`src/rtl/imm_encoder.sv`:
```
// RV32I instruction packer: places an immediate and register/opcode fields into a 32-bit word
// behind a single output register stage, flagging immediates the selected format cannot hold.
package imm_pkg;
    localparam logic [2:0] ITYPE = 3'd0;
    localparam logic [2:0] STYPE = 3'd1;
    localparam logic [2:0] BTYPE = 3'd2;
    localparam logic [2:0] UTYPE = 3'd3;
    localparam logic [2:0] JTYPE = 3'd4;
endpackage

module imm_encoder
    import imm_pkg::*;
#(
    parameter int CNT_W = 16
) (
    input  logic             clk,
    input  logic             rst_n,
    input  logic             in_valid,
    output logic             in_ready,
    input  logic [2:0]       imm_ctrl,
    input  logic [31:0]      imm,
    input  logic [6:0]       opcode,
    input  logic [4:0]       rd,
    input  logic [4:0]       rs1,
    input  logic [4:0]       rs2,
    input  logic [2:0]       funct3,
    output logic             out_valid,
    input  logic             out_ready,
    output logic [31:0]      instr,
    output logic             err_range,
    output logic             err_align,
    output logic             err_fmt,
    output logic [CNT_W-1:0] err_count
);

    logic             valid_q;
    logic [31:0]      instr_q, instr_d;
    logic             range_q, range_d;
    logic             align_q, align_d;
    logic             fmt_q, fmt_d;
    logic [CNT_W-1:0] count_q;
    logic             accept;
    logic             any_err;

    assign in_ready = !valid_q || out_ready;
    assign accept   = in_valid && in_ready;
    assign any_err  = range_d || align_d || fmt_d;

    // A value fits in N signed bits when every bit from N-1 upward equals the sign bit.
    always_comb begin
        instr_d = {25'b0, opcode};
        range_d = 1'b0;
        align_d = 1'b0;
        fmt_d   = 1'b0;
        case (imm_ctrl)
            ITYPE: begin
                instr_d = {imm[11:0], rs1, funct3, rd, opcode};
                range_d = (imm[31:11] != '0) && (imm[31:11] != '1);
            end
            STYPE: begin
                instr_d = {imm[11:5], rs2, rs1, funct3, imm[4:0], opcode};
                range_d = (imm[31:11] != '0) && (imm[31:11] != '1);
            end
            BTYPE: begin
                instr_d = {imm[12], imm[10:5], rs2, rs1, funct3, imm[4:1], imm[11], opcode};
                range_d = (imm[31:12] != '0) && (imm[31:12] != '1);
                align_d = imm[0];
            end
            UTYPE: begin
                instr_d = {imm[31:12], rd, opcode};
                align_d = |imm[11:0];
            end
            JTYPE: begin
                instr_d = {imm[20], imm[10:1], imm[11], imm[19:12], rd, opcode};
                range_d = (imm[31:20] != '0) && (imm[31:20] != '1);
                align_d = imm[0];
            end
            default: fmt_d = 1'b1;
        endcase
    end

    always_ff @(posedge clk or negedge rst_n) begin
        if (!rst_n) begin
            valid_q <= 1'b0;
            instr_q <= '0;
            range_q <= 1'b0;
            align_q <= 1'b0;
            fmt_q   <= 1'b0;
            count_q <= '0;
        end else begin
            if (accept) begin
                valid_q <= 1'b1;
                instr_q <= instr_d;
                range_q <= range_d;
                align_q <= align_d;
                fmt_q   <= fmt_d;
                if (any_err && (count_q != {CNT_W{1'b1}}))
                    count_q <= count_q + 1'b1;
            end else if (out_ready) begin
                valid_q <= 1'b0;
            end
        end
    end

    assign out_valid = valid_q;
    assign instr     = instr_q;
    assign err_range = range_q;
    assign err_align = align_q;
    assign err_fmt   = fmt_q;
    assign err_count = count_q;

endmodule

```
`config.mk`:
```
export PLATFORM = asap7
export DESIGN_NAME = imm_encoder
export DESIGN_NICKNAME = d
export VERILOG_FILES = /design/src/rtl/imm_encoder.sv
export SDC_FILE = /design/constraint.sdc
export NUM_CORES = 1
export LEC_CHECK = 0
export ABC_AREA = 0
export BUFFER_PORTS_ARGS = -buffer_cell BUFx2_ASAP7_75t_R
export CAP_MARGIN = 40
export CORE_MARGIN = 1
export CORE_UTILIZATION = 30
export CORNER = TC
export CTS_CLUSTER_SIZE = 10
export DETAILED_ROUTE_END_ITERATION = 10
export GPL_TIMING_DRIVEN = 1
export SYNTH_ARGS = -nofsm -noshare
export SYNTH_HDL_FRONTEND = slang
export SYNTH_SLANG_ARGS = --single-unit
```
`constraint.sdc`:
```
# times in ps, capacitances in fF
create_clock -name clk -period 380 [get_ports clk]
set_input_delay 0 -clock clk [delete_from_list [all_inputs] [get_ports clk]]
set_output_delay 0 -clock clk [all_outputs]
set_load 0.5 [all_outputs]
```
* Yosys cells after proc, flatten, opt, wreduce, memory -nomap -nowiden *
Cells that the tools add are included.

word-level totals
  bits in registers = 52
  input port bits = 64
  output and inout port bits = 53
  word-level logic and storage cells = 40

operators by class
  $add $sub $neg = 1
  equality and inequality tests = 8
  muxes and demuxes = 6
  reduce and logical (&&, ||, !) cells = 19

operator list
  operator                                                                number
  32-bit case mux with 5 select lines                                     1
  21-bit inequality test (second input constant)                          1
  21-bit nonzero test                                                     1
  20-bit inequality test (second input constant)                          1
  20-bit nonzero test                                                     1
  16-bit by 1-bit adder with 16-bit output (second input constant)        1
  16-bit inequality test (second input constant)                          1
  12-bit inequality test (second input constant)                          1
  12-bit nonzero test                                                     1
  12-bit OR reduction                                                     1
  3-bit by 2-bit equality test with 1-bit output (second input constant)  2
  1-bit logical AND                                                       5
  5-bit OR reduction                                                      1
  2-bit OR reduction                                                      2
  3-bit by 1-bit equality test with 1-bit output (second input constant)  1
  3-bit equality test (second input constant)                             1
  3-bit logical NOT                                                       1
  1-bit logical OR                                                        3
  1-bit two-way mux                                                       3
  1-bit case mux with 3 select lines                                      1
  1-bit case mux with 2 select lines                                      1
  2-bit AND reduction                                                     1
  2-bit nonzero test                                                      1
  1-bit logical NOT                                                       1

* Longest topological paths before layout *
Gate-level depths: netlist of run 1.

  depth in word-level cells = 7
  depth in mapped cells = 9
  gate-level depth less buffers = 7

* Worst setup path after synthesis of run 1 *
No wires, ideal clock.

  path kind = reg2reg
  start point = reg count_q[0], in the netlist err_count[0]
  end point = reg count_q[10], in the netlist err_count[10]
  library setup time = 24.6 ps
  arrival = 359.1 ps
  required time = 355.4 ps
  setup slack = -3.7 ps
  stages on the path, launching flop included = 9
  buffers on the path = 1
  clock period less this slack = 383.7 ps
  cells stage by stage = DFFASRHQNx1 > OR4x1 > OR4x1 > OR4x1 > OR4x1 > NOR2x2 > BUFx6f > OR4x1 > XNOR2x1

between the ends
  longest elaborated chain between the ends = 3
  elaborated cells on any way between the ends = 4
  those cells by class = add/sub: 1; eq/ne: 1; reduce/logical: 2

RTL lines
  what                                                                              RTL line  RTL
  start: declaration                                                                41        logic [CNT_W-1:0] count_q;
  start signal: assignment                                                          98        count_q <= count_q + 1'b1;
  branches (longest 3 deep; another with 16-bit by 1-bit adder with 16-bit output)  n/a

Parallel ways; which one is timed is not known.
A chain may end at the register's enable or synchronous reset.

* Final worst setup path of run 1 *
  start point = reg count_q[2], in the netlist err_count[2]
  end point = reg count_q[9], in the netlist err_count[9]

Same word-level chain as after synthesis.

==> flow_summary.toml, run 1 <==
[drt]
dr_wl_m4_um = 130
vias_per_cell = 5.99
dr_wl_m3_um = 568
first_iter_violations = 106
finalWirelength_um = 1190
wirelength_m2_um = 454
drc = 0
first_pass_iters = 4
wl_per_cell_um = 1.77
ant_nets = 0
vias = 4035

[clock_network]
cts.reportedPaths.clkPinSlew_ps = 29
cts_root_buf = "BUFx4"
cts_tree = "done"
clkSinkCount = 52
cts_setup_buffers = 0
clock_latency_ps = 60
htreeDepth = 2
clockBufferDepth = 2
numCtsBuffers = 5

[global_route]
globalRoute.totalOverflow = 0
grt_use_total_pct = 7.67
grt_max_degree = 53
first_global_vias = 3922
grt_pass1_wl_um = 1890

[sta]
fin_crit_ps = 369
setup_ws_ps = 10.5
whs_ps = -1.08
hold_violations = 3
worst_pin_slew_ps = 236
relSlewSlack_pct = 26.3
setup_violations = 0
finalMaxSlewViolations = 0
rsz0062_at_grt = "false"
period_share_pct = 97.2
max_freq_ghz = 2.71
finClkSkew_ps = 3.21

[cells_and_area]
n_antenna_cell = 0
synthToLayoutAreaGrowth_pct = 54.2
drive_above_1_share_pct = 52.7
fin_nets = 651

[die]
die_w_um = 13.9
die-area_um2 = 192
fp-row-count = 43
io_pins = 117
coreArea_um2 = 137
start_util_pct = 30.8
chipHeight_um = 13.9

[worst_setup_path]
critical-path-max-stage-delay_ps = 68
startpoint_type = "flip-flop"
slowest_stage = "DFFASRHQNx1"
path_buf_inv = 0
path_class = "reg -> reg"
path_cells = "OR4x1 > OR4x1 > OR4x1 > OR4x1 > NOR2x2 > OR5x1 > XNOR2x2"
worstPathRequired_ps = 427
r2r_cells = 7
cp_top_family = "simple AND/OR/NAND/NOR gates"
end_kind = "flip-flop"
path_max_fanout = 14
arrival_ps = 417
worst-path-stages = 7
cp_common_cell = "OR4x1"

[logic_synthesis]
synth_area_per_cell_um2 = 0.144
post-synth-top-count-cell = "INVx1"
synthTopCellsByArea = "DFFASRHQNx1 47%, AO221x1 8.0%, OA21x2 7.0%, INVx1 5.8%, AO21x1 4.4%"
yosysWarnings = 1
yosysSeqAreaShare_pct = 46.8
synth_cells = 293
async_flop_share_pct = 100
netlist_area_um2 = 42.1
synthTopCellsByCount = "56 x INVx1, 52 x DFFASRHQNx1, 29 x OA21x2"
synth_top_flop_cell = "DFFASRHQNx1"
synth_top_area_cell = "DFFASRHQNx1"
ys_ff_latch = 52
synth_top_area_share_pct = 46.8
yosysUniqueCellTypes = 29

[outcome]
violations = "negative hold slack"
outcome = "finished with violations"

[pwr]
ir_drop_uv = 2400
power_leakage_nw = 44.6
powerDensity_nw_per_um2 = 6940

[place]
dpl.hpwl_um = 847
place_congestion = 0.535
post-place-ws_ps = 12.9
port_buffers = 116

[min_path]
holdCritPathClass = "in -> async"

[job]
cap_violations = 0
[path summary, 6_finish.rpt]
kind | startpoint | to | slack [ps]
max | err_count[2] | err_count[9] | 11
min | rst_n | instr[3] | -1
max reg2reg | err_count[2] | err_count[9] | 11
min reg2reg | err_count[15] | err_count[15] | 66
max in group asynchronous | rst_n | instr[23] | 335
min in group clk | imm[31] | instr[31] | 6
[power breakdown]
group	total [mW]	internal (mW)	switching, mW
Combinational	0.178	0.102	0.0768
Clock	0.0912	0.0356	0.0555
Sequential	0.181	0.169	0.0125
Total	0.451	0.306	0.145
[cell usage in the layout, fill, tap and decap left out, drive strengths merged, types with 2 or more instances in the layout]
master       n
AO21        21
OR4         17
OA211        2
NOR2         4
TIEHI       52
BUF        255
AO32         3
OR5          3
OR2          5
AND3        12
OR3         13
INV         58
OA21        29
AND2         7
OAI21        4
AO221       23
DFFASRHQN   52
XNOR2       13
NAND2        5
AND4         5
[flip-flops by register name, summed over array words and instances (netlist names)]
name / cells
instr: 32
out_valid: 1
err_count: 16
err_align: 1
err_range: 1
err_fmt: 1
[what timing repair did]
| item | in CTS | in global routing |
|---|---|---|
| hold endpoints to repair | 86 | 59 |
| gates resized for setup | 0 | 0 |
| endpoints found under the setup margin | 0 | 3 |
| hold buffers | 110 | 17 |
[cell type report]
class | count | area [µm²]
multi-input cells | 171 | 18.9
clock inverters | 2 | 0.175
fillers | 748 | 71.7
tie cells | 52 | 2.27
flip-flops and latches | 52 | 19.7
well taps | 86 | 2.51
inverters | 56 | 2.45
clock buffers | 6 | 0.685
repair buffers | 249 | 18.2
[per-stage QoR]
stage                     cell area, µm²  setup TNS (ps)  utilization, %  cells  total power, mW
after CTS                           63.7               0            46.6    657            0.451
final                               65.0               0            47.5    674            0.451
after global placement              54.8               0            40.1    539            0.331
after global routing                65.0               0            47.5    674            0.471
after detailed placement            54.8               0            40.1    539            0.332
after floorplan                     44.4           -16.8               -    344            0.270
[cell families (layout without fill, tap and decap cells)]
kind of cell / count (synthesis) / count (layout) / share of synthesized area, %
AO/OA/AOI/OAI: 85 / 85 / 23.0
XOR/XNOR: 14 / 14 / 5.64
adder cells (fa/ha/maj): 1 / 1 / 0.311
buffers and inverters: 69 / 313 / 8.24
flip-flops: 52 / 52 / 46.8
other: 1 / 52 / 0.104
AND/OR/NAND/NOR: 71 / 71 / 15.9
[routing by layer]
| metal | vias to the layer above | part of all wire, % | global-route usage [%] |
|---|---|---|---|
| M2 | 2154 | 38 | 16.4 |
| M6 | 0 | 0 | 0 |
| M4 | 57 | 11 | 3.71 |
| M1 | 1554 | - | - |
| M3 | 270 | 48 | 15.4 |
| M5 | 0 | 3.4 | 2.08 |
| M7 | - | 0 | 0 |
No activity file was read; power rests on OpenSTA's default activity.
==> run 2: changes to the inputs <==
--- a/config.mk
+++ b/config.mk
@@ -9,11 +9,12 @@
 export BUFFER_PORTS_ARGS = -buffer_cell BUFx2_ASAP7_75t_R
 export CAP_MARGIN = 40
 export CORE_MARGIN = 1
-export CORE_UTILIZATION = 30
+export CORE_UTILIZATION = 46
 export CORNER = TC
 export CTS_CLUSTER_SIZE = 10
 export DETAILED_ROUTE_END_ITERATION = 10
 export GPL_TIMING_DRIVEN = 1
+export PLACE_DENSITY = 0.78
 export SYNTH_ARGS = -nofsm -noshare
 export SYNTH_HDL_FRONTEND = slang
 export SYNTH_SLANG_ARGS = --single-unit
==> flow_summary.toml, run 2 (synthesis gave the netlist of run 1 again) <==
[outcome]
outcome = "finished, final reports clean"

[drt]
wl_per_cell_um = 1.75
first_iter_violations = 153
finalWirelength_um = 1170
ant_nets = 0
drc = 0
vias_per_cell = 6.27
first_pass_iters = 4
vias = 4178

[clock_network]
htreeDepth = 2
cts.reportedPaths.clkPinSlew_ps = 50
clkSinkCount = 52
cts_tree = "done"
cts_root_buf = "BUFx2"
clock_latency_ps = 61
clockBufferDepth = 2
numCtsBuffers = 5

[worst_setup_path]
slowest_stage = "DFFASRHQNx1"
path_class = "reg -> reg"
startpoint_type = "flip-flop"
worstPathRequired_ps = 420
regToRegSetupSlack_ps = 8
path_max_fanout = 7
worst-path-stages = 7
cp_top_family = "simple AND/OR/NAND/NOR gates"
arrival_ps = 412
path_cells = "OR4x1 > OR4x1 > OR4x1 > OR4x2 > NOR2x2 > OR4x1 > XNOR2x1"
r2r_cells = 7
cp_common_cell = "OR4x1"
path_buf_inv = 0
critical-path-max-stage-delay_ps = 75
end_kind = "flip-flop"

[sta]
finClkSkew_ps = 7.38
finalMaxSlewViolations = 0
rsz0062_at_grt = "false"
period_share_pct = 97.9
fin_crit_ps = 372
tns_ps = 0
relSlewSlack_pct = 34.4
hold_violations = 0
setup_violations = 0
worst_pin_slew_ps = 210
max_freq_ghz = 2.69
setup_ws_ps = 7.88
whs_ps = 1.45

[pwr]
finalPower_mw = 0.446
p_switching_mw = 0.147
power_leakage_nw = 45.5
ir_drop_uv = 2450
pwr-share-seq_pct = 40.5
p_int_mw = 0.300
combPwrFrac_pct = 40.6
clock_power_share_pct = 18.9
powerDensity_nw_per_um2 = 6850
p_sw_share_pct = 32.8

[global_route]
grt_max_degree = 53
grt_pass1_wl_um = 1830
globalRoute.totalOverflow = 0
grt_use_total_pct = 10.3
first_global_vias = 4043

[cells_and_area]
synthToLayoutAreaGrowth_pct = 54.5
n_antenna_cell = 0
drive_above_1_share_pct = 53.5
fin_nets = 659
layout.cells.non_filler = 666
fillers = 460
final_cell_mix = "254 x BUFx2, 56 x INVx1, 52 x DFFASRHQNx1, 52 x TIEHIx1, 29 x OA21x2"
largest_reg_flops = 32
mostFrequentLayoutCell = "BUFx2"

[place]
dpl.hpwl_um = 767
dp_cells = 523
post-place-ws_ps = 9.95
place_congestion = 0.545
port_buffers = 116

[die]
chipHeight_um = 11.6
coreArea_um2 = 89.8
die_w_um = 11.6
io_pins = 117
die-area_um2 = 134
start_util_pct = 46.9
fp-row-count = 35

[min_path]
holdCritPathClass = "in -> async"

[job]
cap_violations = 0
## run 2: cell type report
type	count	area (µm²)	area share [%]
tap	70	2.04	3.14
multi-input combinational	172	19.1	29.3
clock inverter	2	0.219	0.336
timing repair buffer	256	18.8	28.8
sequential	52	19.7	30.3
tie	52	2.27	3.49
clock buffer	6	0.569	0.873
inverter	56	2.45	3.76
## run 2: routing by layer
layer / part of all wire, % / vias to the layer above / wire length (µm) / global-route usage [%]
M1: - / 1568 / - / -
M2: 32 / 2135 / 369 / 22.0
M3: 49 / 371 / 575 / 20.6
M4: 12 / 104 / 134 / 3.63
M5: 7.4 / 0 / 86 / 4.46
M6: 0 / 0 / 0 / 0
M7: 0 / - / 0 / 0
## run 2: worst register-to-register path, stage by stage, from the launching register on
cell and delay, ps:
DFFASRHQNx1 75, OR4x1 46, OR4x1 53, OR4x1 47, OR4x2 58, NOR2x2 24
OR4x1 26, XNOR2x1 24
## run 2: path summary, 6_finish.rpt
kind	from	end
setup / recovery	err_count[2]	err_count[10]
hold / removal	rst_n	instr[9]
setup reg to reg	err_count[2]	err_count[10]
hold reg to reg	err_range	err_range
max in group asynchronous	rst_n	instr[13]
min in group clk	out_ready	out_valid
## run 2: power groups by stage
stage	logic (mW)	registers [mW]	clock network, mW
finish	0.181	0.181	0.0842
global route	0.192	0.183	0.0882
CTS	0.174	0.181	0.0841
detailed placement	0.145	0.186	0
global placement	0.144	0.185	0
floorplan	0.0839	0.186	0
## run 2: through the flow
stage               instance area, µm²  util [%]
floorplan                         44.4         -
global placement                  54.4      60.5
detailed placement                54.4      60.5
CTS                               63.2      70.3
global route                      65.1      72.5
finish                            65.1      72.5
## run 2: repair_timing
action | CTS | global route
hold buffers | 110 | 23
setup endpoints to repair | 0 | 10
setup buffers | 0 | 1
gates resized for setup | 0 | 2
hold endpoints to repair | 86 | 60
==> run 3: changes to the inputs <==
--- a/config.mk
+++ b/config.mk
@@ -9,12 +9,12 @@
 export BUFFER_PORTS_ARGS = -buffer_cell BUFx2_ASAP7_75t_R
 export CAP_MARGIN = 40
 export CORE_MARGIN = 1
-export CORE_UTILIZATION = 46
+export CORE_UTILIZATION = 51
 export CORNER = TC
 export CTS_CLUSTER_SIZE = 10
 export DETAILED_ROUTE_END_ITERATION = 10
 export GPL_TIMING_DRIVEN = 1
-export PLACE_DENSITY = 0.78
+export PLACE_DENSITY = 0.81
 export SYNTH_ARGS = -nofsm -noshare
 export SYNTH_HDL_FRONTEND = slang
 export SYNTH_SLANG_ARGS = --single-unit
==> constraint.sdc (replaced) <==
# times in ps, capacitances in fF
create_clock -name clk -period 420 [get_ports clk]
set_input_delay 0 -clock clk [delete_from_list [all_inputs] [get_ports clk]]
set_output_delay 0 -clock clk [all_outputs]
set_load 0.5 [all_outputs]
==> flow_summary.toml, run 3 (synthesis gave the netlist of run 1 again) <==
[drt]
dr_wl_m4_um = 158
finalWirelength_um = 1190
ant_nets = 0
drc = 0
first_iter_violations = 165
dr_wl_m3_um = 599
wl_per_cell_um = 1.81
wirelength_m2_um = 365
first_pass_iters = 4
vias_per_cell = 6.50
vias = 4279
routed.top_layer = "M5"

[global_route]
grt_max_degree = 53
globalRoute.totalOverflow = 0
grt_pass1_wl_um = 1790
grt_use_total_pct = 11.2
first_global_vias = 4000

[clock_network]
ctsResizeCount = 0
clkSinkCount = 52
cts.reportedPaths.clkPinSlew_ps = 57
cts_root_buf = "BUFx2"
htreeDepth = 2
cts_tree = "done"
clockBufferDepth = 2
numCtsBuffers = 5
clock_latency_ps = 61

[pwr]
finalPower_mw = 0.397
ir_drop_uv = 2650
powerDensity_nw_per_um2 = 6140
power_leakage_nw = 44.4

[sta]
whs_ps = -6.82
finClkSkew_ps = 6.41
setup_ws_ps = 19.7
rsz0062_at_grt = "false"
fin_crit_ps = 400
finalMaxSlewViolations = 0
setup_violations = 0
worst_pin_slew_ps = 196
relSlewSlack_pct = 38.7
hold_violations = 9
max_freq_ghz = 2.50
tns_ps = 0
period_share_pct = 95.3

[die]
io_pins = 117
coreArea_um2 = 80.4
start_util_pct = 52.4
die-area_um2 = 123
fp-row-count = 33
chipHeight_um = 11.1
die_w_um = 11.1

[worst_setup_path]
startpoint_type = "flip-flop"
path_max_fanout = 14
end_kind = "flip-flop"
path_class = "reg -> reg"
worstPathRequired_ps = 472
arrival_ps = 452

[place]
post-place-ws_ps = 31.7
dpl.hpwl_um = 766
place_congestion = 0.545
port_buffers = 116

[cells_and_area]
n_antenna_cell = 0
synthToLayoutAreaGrowth_pct = 53.5
largest_reg_flops = 32
fin_util_pct = 80.5
final_cell_mix = "255 x BUFx2, 56 x INVx1, 52 x DFFASRHQNx1, 52 x TIEHIx1, 29 x OA21x2"
fin_nets = 655
drive_above_1_share_pct = 53.0
mostFrequentLayoutCell = "BUFx2"

[outcome]
outcome = "finished with violations"
violations = "negative hold slack"

[min_path]
holdCritPathClass = "in -> async"

[job]
cap_violations = 0
run 3: repair_timing:
action	4_1_cts	5_1_grt
setup buffers	0	0
hold buffers	106	28
endpoints found under the hold margin	87	61
run 3: power breakdown:
part | total [mW] | switching [mW] | internal [mW]
logic | 0.161 | 0.0706 | 0.0908
clock network | 0.0705 | 0.0529 | 0.0176
registers | 0.165 | 0.0127 | 0.152
total | 0.397 | 0.136 | 0.260
run 3: cell type report:
cell class / instances / area (µm²)
Multi-Input combinational cell: 171 / 18.9
Inverter: 56 / 2.45
Tap cell: 66 / 1.92
Clock inverter: 3 / 0.539
Clock buffer: 5 / 0.365
Sequential cell: 52 / 19.7
Tie cell: 52 / 2.27
Fill cell: 397 / 15.7
Timing Repair Buffer: 253 / 18.5
run 3: through the flow:
step                      area (µm²)  instances
after floorplan                 44.4        344
after global placement          54.0        516
after detailed placement        54.0        516
after CTS                       62.6        630
after global routing            64.7        658
final                           64.7        658
run 3: critical path: stages, from the launching register on:
cell         delay [ps]
DFFASRHQNx1          80
OR4x1                51
OR4x1                58
OR4x1                52
OR4x1                53
NOR2x2               34
OR5x1                35
XNOR2x2              24
run 3: final timing paths:
path / end / startpoint / cells after the start / slack [ps]
min in group clk: instr[31] / imm[12] / 4 / 3
worst max register to register: err_count[3] / err_count[1] / 7 / 20
worst min register to register: err_count[15] / err_count[15] / 1 / 67
worst min-delay path: instr[12] / rst_n / 3 / -7
worst max-delay path: err_count[3] / err_count[1] / 7 / 20
max in group asynchronous: instr[18] / rst_n / 4 / 327
run 3: metal layers:
layer  track usage, %  vias to the layer above
M1                  -                     1559
M2               23.8                     2234
M3               22.9                      408
M4               3.55                       78
M5               4.40                        0
M6                  0                        0
M7                  0                        -
